===== src/rtl/lcd_rgb_rx.sv =====
// rtl/lcd_rgb_rx.sv - parallel RGB565 LCD receiver with coordinate recovery, timing measurement and lock
module lcd_rgb_rx #(
  parameter int EXP_WIDTH   = 800,
  parameter int EXP_HEIGHT  = 480,
  parameter int LOCK_FRAMES = 2,
  parameter int CW          = 16
) (
  input  logic          CLK,
  input  logic          RST,
  input  logic          LCD_DE,
  input  logic          LCD_HSYNC,
  input  logic          LCD_VSYNC,
  input  logic [4:0]    LCD_R,
  input  logic [5:0]    LCD_G,
  input  logic [4:0]    LCD_B,
  output logic          PIX_VALID,
  output logic [10:0]   PIX_X,
  output logic [10:0]   PIX_Y,
  output logic [15:0]   PIX_DATA,
  output logic          LINE_END,
  output logic          FRAME_START,
  output logic [CW-1:0] ACT_W,
  output logic [CW-1:0] ACT_H,
  output logic [CW-1:0] H_TOTAL,
  output logic [CW-1:0] V_TOTAL,
  output logic          LOCKED,
  output logic          ERR
);

  typedef enum logic [1:0] {S_HUNT, S_VERIFY, S_LOCK} state_t;

  localparam logic [10:0]   XMAX = 11'h7ff;
  localparam logic [CW-1:0] CMAX = {CW{1'b1}};

  logic          de_q, hs_q, vs_q, de_p, hs_p, vs_p;
  logic [15:0]   rgb_q;
  logic          de_rise, de_fall, hs_fall, vs_fall;
  logic [10:0]   x_cnt, y_cnt, x_cur, y_cur;
  logic [CW-1:0] h_cnt, v_cnt, run_cnt, runs_final;
  logic          bad, run_bad, frame_good, pv_n;
  state_t        state, state_n;
  logic [3:0]    cnt, cnt_n;
  logic          err_n;

  // Stage 0: bus capture plus one older copy for edge detection
  always_ff @(posedge CLK) begin
    if (RST) begin
      de_q  <= 1'b0; hs_q <= 1'b0; vs_q <= 1'b0;
      de_p  <= 1'b0; hs_p <= 1'b0; vs_p <= 1'b0;
      rgb_q <= '0;
    end else begin
      de_q  <= LCD_DE; hs_q <= LCD_HSYNC; vs_q <= LCD_VSYNC;
      de_p  <= de_q;   hs_p <= hs_q;      vs_p <= vs_q;
      rgb_q <= {LCD_R, LCD_G, LCD_B};
    end
  end

  assign de_rise = de_q & ~de_p;
  assign de_fall = ~de_q & de_p;
  assign hs_fall = hs_p & ~hs_q;
  assign vs_fall = vs_p & ~vs_q;

  assign x_cur      = de_rise ? '0 : x_cnt;
  assign y_cur      = vs_fall ? '0 : y_cnt;
  assign run_bad    = de_fall && (x_cnt != 11'(EXP_WIDTH));
  // A run ending on the VSYNC cycle still belongs to the frame being judged
  assign runs_final = (de_fall && run_cnt != CMAX) ? run_cnt + CW'(1) : run_cnt;
  assign frame_good = !(bad || run_bad) && (runs_final == CW'(EXP_HEIGHT));
  assign pv_n       = de_q && (state != S_HUNT);

  always_ff @(posedge CLK) begin
    if (RST) begin
      x_cnt <= '0; y_cnt <= '0; h_cnt <= '0; v_cnt <= '0; run_cnt <= '0; bad <= 1'b0;
    end else begin
      if (de_q) x_cnt <= (x_cur == XMAX) ? XMAX : x_cur + 11'd1;
      if (vs_fall) y_cnt <= '0;
      else if (de_fall && y_cnt != XMAX) y_cnt <= y_cnt + 11'd1;
      if (hs_fall) h_cnt <= CW'(1);
      else if (h_cnt != CMAX) h_cnt <= h_cnt + CW'(1);
      if (vs_fall) v_cnt <= hs_fall ? CW'(1) : '0;
      else if (hs_fall && v_cnt != CMAX) v_cnt <= v_cnt + CW'(1);
      if (vs_fall) begin
        run_cnt <= '0;
        bad     <= 1'b0;
      end else begin
        run_cnt <= runs_final;
        if (run_bad) bad <= 1'b1;
      end
    end
  end

  always_ff @(posedge CLK) begin
    if (RST) begin
      state <= S_HUNT;
      cnt   <= '0;
    end else begin
      state <= state_n;
      cnt   <= cnt_n;
    end
  end

  always_comb begin
    state_n = state;
    cnt_n   = cnt;
    err_n   = 1'b0;
    if (vs_fall) begin
      case (state)
        S_HUNT: begin
          state_n = S_VERIFY;
          cnt_n   = '0;
        end
        S_VERIFY: begin
          if (frame_good) begin
            cnt_n = cnt + 4'd1;
            if (cnt_n == 4'(LOCK_FRAMES)) state_n = S_LOCK;
          end else begin
            cnt_n = '0;
          end
        end
        S_LOCK: begin
          if (!frame_good) begin
            err_n   = 1'b1;
            cnt_n   = '0;
            state_n = S_VERIFY;
          end
        end
        default: state_n = S_HUNT;
      endcase
    end
  end

  // Stage 1: LINE_END looks one bus sample ahead, i.e. the value entering de_q now
  always_ff @(posedge CLK) begin
    if (RST) begin
      PIX_VALID <= 1'b0; PIX_X <= '0; PIX_Y <= '0; PIX_DATA <= '0;
      LINE_END  <= 1'b0; FRAME_START <= 1'b0; ERR <= 1'b0; LOCKED <= 1'b0;
      ACT_W <= '0; ACT_H <= '0; H_TOTAL <= '0; V_TOTAL <= '0;
    end else begin
      PIX_VALID   <= pv_n;
      LINE_END    <= pv_n && !LCD_DE;
      FRAME_START <= vs_fall;
      ERR         <= err_n;
      LOCKED      <= (state_n == S_LOCK);
      if (pv_n) begin
        PIX_X    <= x_cur;
        PIX_Y    <= y_cur;
        PIX_DATA <= rgb_q;
      end
      if (hs_fall) H_TOTAL <= h_cnt;
      if (de_fall) ACT_W <= CW'(x_cnt);
      if (vs_fall) begin
        V_TOTAL <= v_cnt;
        ACT_H   <= runs_final;
      end
    end
  end

endmodule


===== config.mk =====
export PLATFORM = asap7
export DESIGN_NAME = lcd_rgb_rx
export DESIGN_NICKNAME = d
export VERILOG_FILES = /design/src/rtl/lcd_rgb_rx.sv
export SDC_FILE = /design/constraint.sdc
export NUM_CORES = 1
export LEC_CHECK = 0
export BUFFER_PORTS_ARGS = -buffer_cell BUFx2_ASAP7_75t_R
export CORE_MARGIN = 1
export CORE_UTILIZATION = 52
export CORNER = BC
export DETAILED_ROUTE_END_ITERATION = 10
export PLACE_DENSITY = 0.82
export RECOVER_POWER = 25
export SLEW_MARGIN = 20
export SYNTH_ARGS = -nofsm -noshare
export SYNTH_HDL_FRONTEND = slang
export SYNTH_SLANG_ARGS = --single-unit

===== constraint.sdc =====
# times in ps, capacitances in fF
create_clock -name CLK -period 270 [get_ports CLK]
set_input_delay 54 -clock CLK [delete_from_list [all_inputs] [get_ports CLK]]
set_output_delay 54 -clock CLK [all_outputs]
set_load 3 [all_outputs]

### Word-level counts from Yosys, hierarchy flattened

Cells that the tools add are included.

| word-level totals | value |
|---|---|
| register bits | 201 |
| input port bits | 21 |
| output and inout port bits | 107 |
| word-level logic and storage cells | 93 |

| cells by class | value |
|---|---|
| add/subtract/negate cells | 6 |
| eq/ne operators | 12 |
| muxes and demuxes | 18 |
| bitwise gates (word level) | 10 |
| reduce and logical (&&, ||, !) cells | 19 |

Operators by type and width:

| operator | number |
|---|---|
| adder 16 x 1 -> 16 bit, second input constant | 3 |
| two-way mux 16 bit | 3 |
| != test 16 bit, second input constant | 3 |
| two-way mux 11 bit | 3 |
| adder 11 x 1 -> 11 bit, second input constant | 2 |
| equality test 16 x 9 -> 1 bit, second input constant | 1 |
| one-hot mux 4 bit (3 select lines) | 1 |
| equality test 11 bit, second input constant | 1 |
| != test 11 x 10 -> 1 bit, second input constant | 1 |
| != test 11 bit, second input constant | 1 |
| two-way mux 2 bit | 4 |
| two-way mux 4 bit | 2 |
| logical AND 1 bit | 7 |
| NOT 1 bit | 6 |
| one-hot mux 2 bit (3 select lines) | 1 |
| nonzero test 2 bit | 3 |
| adder 4 x 1 -> 4 bit, second input constant | 1 |
| AND 1 bit | 4 |
| equality test 2 bit, second input constant | 2 |
| equality test 4 x 2 -> 1 bit, second input constant | 1 |
| two-way mux 1 bit | 4 |
| OR reduction 2 bit | 2 |
| AND reduction 3 bit | 1 |
| nonzero test 3 bit | 1 |
| other kinds (6) | 7 |

### Depth between registers and ports, before layout

Gate-level depths: netlist of the first run.

| depth | value |
|---|---|
| depth in word-level cells | 10 |
| depth in mapped cells | 10 |
| mapped depth without buffers | 7 |

### Worst setup path before layout of the first run

Ideal clock, no wire load.

| timing path | value |
|---|---|
| path kind | reg-to-reg |
| start | reg run_cnt[0] |
| end | reg cnt[3] |
| library setup time | 15.1 ps |
| arrival | 268.3 ps |
| required time | 254.9 ps |
| slack | -13.4 ps |
| cell stages (with the launch flop) | 10 |
| path buffers | 2 |
| period minus slack after synthesis | 283.4 ps |
| cell sequence | DFFHQNx1 -> OR4x1 -> OR4x1 -> BUFx6f -> OAI21x1 -> AND5x2 -> AND5x2 -> BUFx6f -> OA211x2 -> OA31x2 |

| between the ends | value |
|---|---|
| cells in the longest elaborated chain, start to end | 7 |
| elaborated cells on any way between the ends | 10 |
| classes of those cells | 1 x add/sub; 3 x eq/ne; 3 x mux; 3 x reduce/logical |

RTL lines:

| item | RTL line | RTL |
|---|---|---|
| from (decl) | 39 | `logic [CW-1:0] h_cnt, v_cnt, run_cnt, runs_final;` |
| from (signal assigned) | 86 | `run_cnt <= runs_final;` |
| parallel branches: the longest is 2 deep, another holds adder 16 x 1 -> 16 bit | n/a |  |
| two-way mux 16 bit (*) | 67 | `assign runs_final = (de_fall && run_cnt != CMAX) ? run_cnt + CW'(1) : run_cnt;` |
| equality test 16 x 9 -> 1 bit (*) | 68 | `assign frame_good = !(bad \|\| run_bad) && (runs_final == CW'(EXP_HEIGHT));` |
| logical AND 1 bit (*) | 68 |  |
| two-way mux 4 bit or != test 2 bit (tied branches) | n/a |  |
| one-hot mux 4 bit (3 select lines) or AND reduction 3 bit (tied branches) | n/a |  |
| to (signal assigned) | 98 | `cnt <= cnt_n;` |
| to (decl) | 42 | `logic [3:0] cnt, cnt_n;` |

Mark *: on every way between the ends.
A chain may end at the register's enable or synchronous reset.

### Final worst setup path of the first run

| timing path | value |
|---|---|
| start | reg run_cnt[7] |
| end | reg cnt[2] |

Same word-level chain as after synthesis.

==> results.md, run 1 <==
* Status: finished, final reports clean
* Post-synthesis compound-gate area fraction at 0.211
* Yosys top cell area share at 0.472
* Max_cap viols at 0
* Clock skew at 5.20 ps
* Clock transition at path regs at 12 ps
* Grt total ovfl at 0
* Rel. slew slack at 0.663
* Leading area contributor after synthesis: DFFHQNx1
* Critical path's slowest cell: DFFHQNx1
* Leak Pwr at 93.7 nW
* Placed cell area at 137 µm²
* Synth Instances at 909
* WP data required at 333 ps
* Per-cell routed wire length at 1.92 µm
* RSZ-0062 raised after global routing: no
* Most area-consuming cells after synthesis: DFFHQNx1 (47%), OA211x2 (5.8%), OAI22x1 (5.2%), INVx1 (5.1%), AND2x2 (3.5%)
* Root Buffer: BUFx4
* Vias per cell at 6.95
* Crit path arrival time at 329 ps
* Fmax at 3760 MHz
* Setup violations, final at 0
* Post-synthesis simple-gate area fraction at 0.198
* PnR worst setup slack at 3.88 ps
* First-pass GRT wire length at 3730 µm
* Core Rows at 56
* Final #Nets at 1103
* Final period utilization at 0.986
* Post-route cell area at 144 µm²
* Xor-xnor portion of the synthesized cell area at 0.0271
* Drt pass-1 iters at 4
* Cell Chain, Critical Path: OR4x1 > OR4x2 > BUFx3 > OAI21x1 > AND5x2 > AND5x2 > AND3x1 > OA31x2
* Dpl cells at 1149
* I/O pins at 128
* Shortest period the worst path allows at 266 ps
* Seq/Total Area, Yosys at 0.472
* DP HPWL at 1660 µm
* Vias in the first global route at 7872
* Synth Cell Area at 124 µm²
* Layout overhead on the synthesized area at 16.2%
* # DRC at 0
* Clock latency at the later pin of the worst-skew pair at 71 ps
* Die width at 17.5 µm
* Commonest cells post-synth: DFFHQNx1 (201), INVx1 (145), OA211x2 (62), BUFx2 (55), AND2x2 (50)
* Cell mode on critical path: AND5x2
* Post-CTS Repair Setup Buffers at 0
* CTS buffer count at 23
* Worst-Margin Slew at 108 ps
* CP max stage delay at 43 ps
* Endpoints failing hold at 0
* Core area at 233 µm²
* Yosys warns at 1
* Die area at 305 µm²
* Total power at 0.00226 W
* Drt initial violations at 197
* Syn Area/Cell at 0.137 µm²
* Port buffer count at 122
* GPL Wtd Cong at 0.539
* Final std cells w/o fill at 1207
* Post-synth ARST share at 0
* Inserted Diodes at 0
* Distinct cells, synth at 39
* Tot GR Track Use at 0.0908
* Crit Path Max Fanout at 11
* CTS Sinks at 201
* Pwr/cell area at 15600 nW/µm²
* Synth Flop Type: DFFHQNx1
* Peak supply drop at 5920 µV
* Critical Path Start Type: flip-flop
* CTS H-tree lvls at 1
* Hold Crit Class: in2reg
* CTS max path bufs at 3
* Post-synthesis adder-cell area fraction at 0
* Largest family of logic cells by synthesized area: compound AO/OA/AOI/OAI gates
* Dpl ws at -2.53 ps
* Critical path class: reg2reg
* R2r setup slk at 4 ps
* Largest net degree at the start of global routing at 36
* Final WL at 2320 µm
* Critical path capture point type: flip-flop
* Slew Limit Fails at 0
* Most frequent cell after synthesis: DFFHQNx1
* DRT antenna net count at 0
* Share of post-route cells with drive strength above 1 at 0.385
* Yosys reg bits at 201
* Vias at 8386
* CTS tree: done
* Die H at 17.5 µm
* Starting Density at 0.534
worst paths after layout:
path                            startpoint          end  cells past startpoint
worst max-delay path            run_cnt[7]       cnt[2]                      8
worst min-delay path                LCD_DE     LINE_END                      3
worst max register to register  run_cnt[7]       cnt[2]                      8
worst min register to register    rgb_q[7]  PIX_DATA[7]                      1
power by group:
group	internal, W	leakage (nW)	switching (W)	total [W]
Clock	0.000533	4.93	0.000392	0.000925
Combinational	0.0000704	55.8	0.0000955	0.000166
Sequential	0.00115	33.0	0.0000149	0.00117
Total	0.00176	93.7	0.000502	0.00226
worst max-delay path, delay by kind of cell, from the launching register on:
| family | cells | cell delay [ps] |
|---|---|---|
| AND/OR/NAND/NOR | 5 | 156 |
| AO/OA/AOI/OAI | 2 | 35 |
| flip-flops | 1 | 43 |
| buffers and inverters | 1 | 22 |
cell usage in the layout, fill, tap and decap left out, types with 4 or more instances in the layout:
master    instances
AO32x1            4
OR4x1            11
NAND2x1          48
AOI21x1           9
OA211x2          62
OR2x2            14
OAI22x1          44
BUFx12            4
DFFHQNx1        200
INVx1           145
OAI21x1          25
NOR3x1            6
OR3x1            40
OA21x2           16
BUFx3            49
AO21x1           35
XNOR2x2          16
OR5x1             9
BUFx2           159
TIELOx1           5
NOR2x1           37
AND4x1            7
BUFx4f            6
AND2x2           50
BUFx8            20
AND3x1           31
XOR2x2            5
AOI211x1          6
AO221x1           5
kinds of logic after synthesis:
| kind of cell | count (synthesis) |
|---|---|
| compound gates | 215 |
| simple gates | 263 |
| flops | 201 |
| xor+xnor | 21 |
| other cells | 1 |
| buf+inv | 208 |
per-stage QoR:
step	hold slack, ps	setup TNS [ps]	utilization
after CTS	2.59	0	0.621
after global placement	31.6	0	0.590
after global routing	1.63	0	0.621
after floorplan	31.5	-5.29	-
final	4.93	0	0.621
after detailed placement	31.9	-6.90	0.590
what timing repair did:
action,4_1_cts,5_1_grt
endpoints found under the setup margin,0,3
hold buffers,20,0
hold endpoints to repair,23,0
resized for setup,0,2
area by class of cell:
type	instances	area (µm²)
Fill cell	1139	88.3
Clock inverter	1	0.0729
Timing Repair Buffer	206	15.9
Clock buffer	37	5.73
Inverter	146	6.40
Tap cell	112	3.27
Multi-Input combinational cell	499	54.2
Tie cell	5	0.219
Sequential cell	201	58.6
flip-flops by register name, summed over array words and instances, names as in the netlist, 16 cells and up:
signal    flops
H_TOTAL      16
V_TOTAL      16
ACT_H        16
run_cnt      16
PIX_DATA     16
rgb_q        16
h_cnt        16
v_cnt        16
layer usage:
layer  track usage  routed length [µm]  vias up
M2           0.213                 903     4436
M1               -                   -     3384
M4          0.0256                 245       99
M6               0                   0        0
M5          0.0226                  80        0
M7               0                   0        -
M3           0.182                1090      467
(Power assumes the default switching activity.)
==> run 2: changes to the inputs <==
- ABC_AREA: default -> 1
- CORE_UTILIZATION: 52 -> 53
- PLACE_DENSITY: 0.82 -> 0.83
==> results.md, run 2 <==
* Synth Flop Type: DFFHQNx1
* Most frequent cells in the layout: INVx1 (229), DFFHQNx1 (198), BUFx2 (152), NOR2x1 (83), OA21x2 (81)
* Worst-Margin Slew at 149 ps (+41.0 ps)
* Cell family with most CP delay: simple AND/OR/NAND/NOR gates
* Final period utilization at 1.00 (+0.0165)
* Critical path capture point type: flip-flop
* Root Buffer: BUFx4
* Syn Area/Cell at 0.129 µm² (-5.8%)
* Yosys reg bits at 201 (unchanged)
* Die width at 18.1 µm (+3.5%)
* RR Startpoint: run_cnt[11]
* CTS Sinks at 201 (unchanged)
* Core Rows at 59 (+5.4%)
* Endpoints failing hold at 0 (unchanged)
* Dpl ws at -1.24 ps (+1.29 ps)
* Fmax at 3700 MHz (-1.6%)
* Critical Path Start Type: flip-flop
* Core Util, Final at 0.628 (+0.00764)
* Slew Limit Fails at 0 (unchanged)
* Drt initial violations at 151 (-23%)
* Pwr/cell area at 14200 nW/µm² (-9.2%)
* Die H at 18.1 µm (+3.5%)
* Status: complete, but fails checks
* Yosys top cell area share at 0.428 (-0.0434)
* Rel. slew slack at 0.535 (-0.128)
* Synth Cell Area at 137 µm² (+10%)
* I/O pins at 128 (unchanged)
* # DRC at 0 (unchanged)
* Setup violations, final at 2 (+2)
* Crit path from: run_cnt[11]
* CTS buffer count at 24 (+4.3%)
* Post-synth ARST share at 0 (unchanged)
* Port buffer count at 122 (unchanged)
* Drt pass-1 iters at 3 (-1)
* Worst Path Buf+Inv at 2 (+1)
* Layout overhead on the synthesized area at 17.3%
* Per-cell routed wire length at 1.83 µm (-4.6%)
* Crit path arrival time at 335 ps (+6 ps)
* DP HPWL at 1850 µm (+11%)
* Most area-consuming cells after synthesis: DFFHQNx1 (43%), INVx1 (7.3%), OA21x2 (6.0%), NOR2x1 (5.3%), AOI21x1 (4.8%)
* Clock transition at path regs at 12 ps (about the same)
* CTS H-tree lvls at 1 (unchanged)
* Post-synthesis adder-cell area fraction at 0 (unchanged)
* Most frequent cell after synthesis: INVx1
* Grt total ovfl at 0 (unchanged)
* Shortest period the worst path allows at 271 ps (+4.46 ps)
* CP max stage delay at 41 ps (-2 ps)
* Inserted Diodes at 0 (unchanged)
* Most common cell after layout, fill and taps aside: INVx1
* Starting Density at 0.536 (+0.00162)
* Tot GR Track Use at 0.0946 (+0.00384)
* Share of post-route cells with drive strength above 1 at 0.356 (-0.0294)
* Largest family of logic cells by synthesized area: compound AO/OA/AOI/OAI gates
* PnR worst setup slack at -0.572 ps (-4.46 ps)
* Commonest cells post-synth: INVx1 (229), DFFHQNx1 (201), NOR2x1 (83), OA21x2 (81), NAND2x1 (59)
* CTS tree: done
* Crit Path Max Fanout at 7 (-4)
* Vias at 9245 (+10%)
* Core area at 255 µm² (+9.8%)
* Cell Chain, Critical Path: NOR2x1 > NAND2x1 > NOR2x2 > NAND2x2 > AND2x4 > NOR2x2 > INVx2 > NOR2x1 > NAND2x1 > NOR2x2 > NAND3x2 > BUFx6f > OAI21x1 > AOI21x1 > NOR3x1
* Xor-xnor portion of the synthesized cell area at 0.0328 (+0.00571)
* Largest net degree at the start of global routing at 49 (+36%)
* Critical path class: reg2reg
* Leading area contributor after synthesis: DFFHQNx1
* Vias per cell at 6.62 (-4.7%)
* Peak supply drop at 6860 µV (+16%)
* Failing checks: setup timing
* RSZ-0062 raised after global routing: yes
* Clock skew at 5.38 ps (+0.173 ps)
* Die area at 326 µm² (+7.1%)
* Placed cell area at 151 µm² (+9.9%)
* Cell mode on critical path: NOR2x2
* Final #Nets at 1285 (+17%)
* CTS max path bufs at 3 (unchanged)
* Yosys warns at 1 (unchanged)
* Distinct cells, synth at 37 (-5.1%)
* WHS at 6.10 ps (+1.17 ps)
* Post-route cell area at 161 µm² (+11%)
* Critical path's slowest cell: DFFHQNx1
* Clock latency at the later pin of the worst-skew pair at 71 ps (about the same)
* Leak Pwr at 106 nW (+13%)
* GPL Wtd Cong at 0.564 (+4.7%)
* Vias in the first global route at 8785 (+12%)
* Hold Crit Start: LCD_B[0]
* WP data required at 335 ps (+2 ps)
* Hold Crit Class: in2reg
* Post-synthesis simple-gate area fraction at 0.215 (+0.0177)
* Max_cap viols at 0 (unchanged)
* First-pass GRT wire length at 4130 µm (+11%)
* Seq/Total Area, Yosys at 0.428 (-0.0434)
* Final WL at 2560 µm (+10%)
* Synth Instances at 1063 (+17%)
* Post-synthesis compound-gate area fraction at 0.221 (+0.00943)
* DRT antenna net count at 0 (unchanged)
run 2: changes by cell type after synthesis, moves of 39 or more:
cell and delta:
INVx1 +84, AO22x1 +41, AOI21x1 +47, OR3x1 -39, NOR2x1 +46, OA211x2 -61
OAI22x1 -44, OA21x2 +65
run 2: tightest hold or removal path: cells and delay by family:
| family | cells | cell delay (ps) |
|---|---|---|
| AND/OR/NAND/NOR | 1 | 12 |
| buffers and inverters | 2 | 22 |
run 2: per-stage QoR:
stage | total power, W | setup TNS, ps | cells
floorplan | 0.00134 | -19.7 | 1067
global placement | 0.00137 | 0 | 1318
detailed placement | 0.00138 | -3.13 | 1318
CTS | 0.00229 | 0 | 1378
global route | 0.00234 | -97.4 | 1396
finish | 0.00228 | -1.12 | 1396
run 2: worst paths after layout:
check / endpoint / slack (ps) / cells after the start
hold reg to reg: v_cnt[11] / 37 / 1
setup / recovery: LOCKED / -0.6 / 15
hold / removal: rgb_q[0] / 6 / 3
setup reg to reg: LOCKED / -0.6 / 15
run 2: cell families after synthesis:
kind of cell / Yosys count
AND/OR/NAND/NOR: 282
flip-flops: 201
XOR/XNOR: 28
AO/OA/AOI/OAI: 270
buffers and inverters: 281
other: 1
run 2: repair_timing:
action | 4_1_cts | 5_1_grt
setup endpoints to repair | 1 | 22
cloned | 0 | 2
endpoints found under the hold margin | 20 | 0
pin swaps | 0 | 25
hold buffers | 19 | 0
setup buffers | 1 | 16
gates resized for setup | 0 | 12
run 2: where the power goes:
group / leakage, nW / internal [W] / switching (W) / total (W)
Sequential: 33.1 / 0.00115 / 0.0000154 / 0.00117
Clock: 4.95 / 0.000534 / 0.000398 / 0.000932
Combinational: 67.7 / 0.0000777 / 0.000103 / 0.000181
run 2: layout make-up:
class	instances	area, µm²
clock buffers	39	5.85
clock inverters	1	0.0729
fillers	1213	95.0
inverters	234	10.3
multi-input cells	580	64.5
flip-flops and latches	201	58.7
well taps	118	3.44
tie cells	5	0.219
repair buffers	217	17.4
repair inverters	1	0.0583
run 2: per-layer routing:
metal / vias up / wire length (µm) / GRT usage
M7: - / 0 / 0
M6: 0 / 0 / 0
M5: 0 / 87 / 0.0225
M4: 111 / 236 / 0.0252
M3: 465 / 1240 / 0.191
M2: 4917 / 996 / 0.223
M1: 3752 / - / -
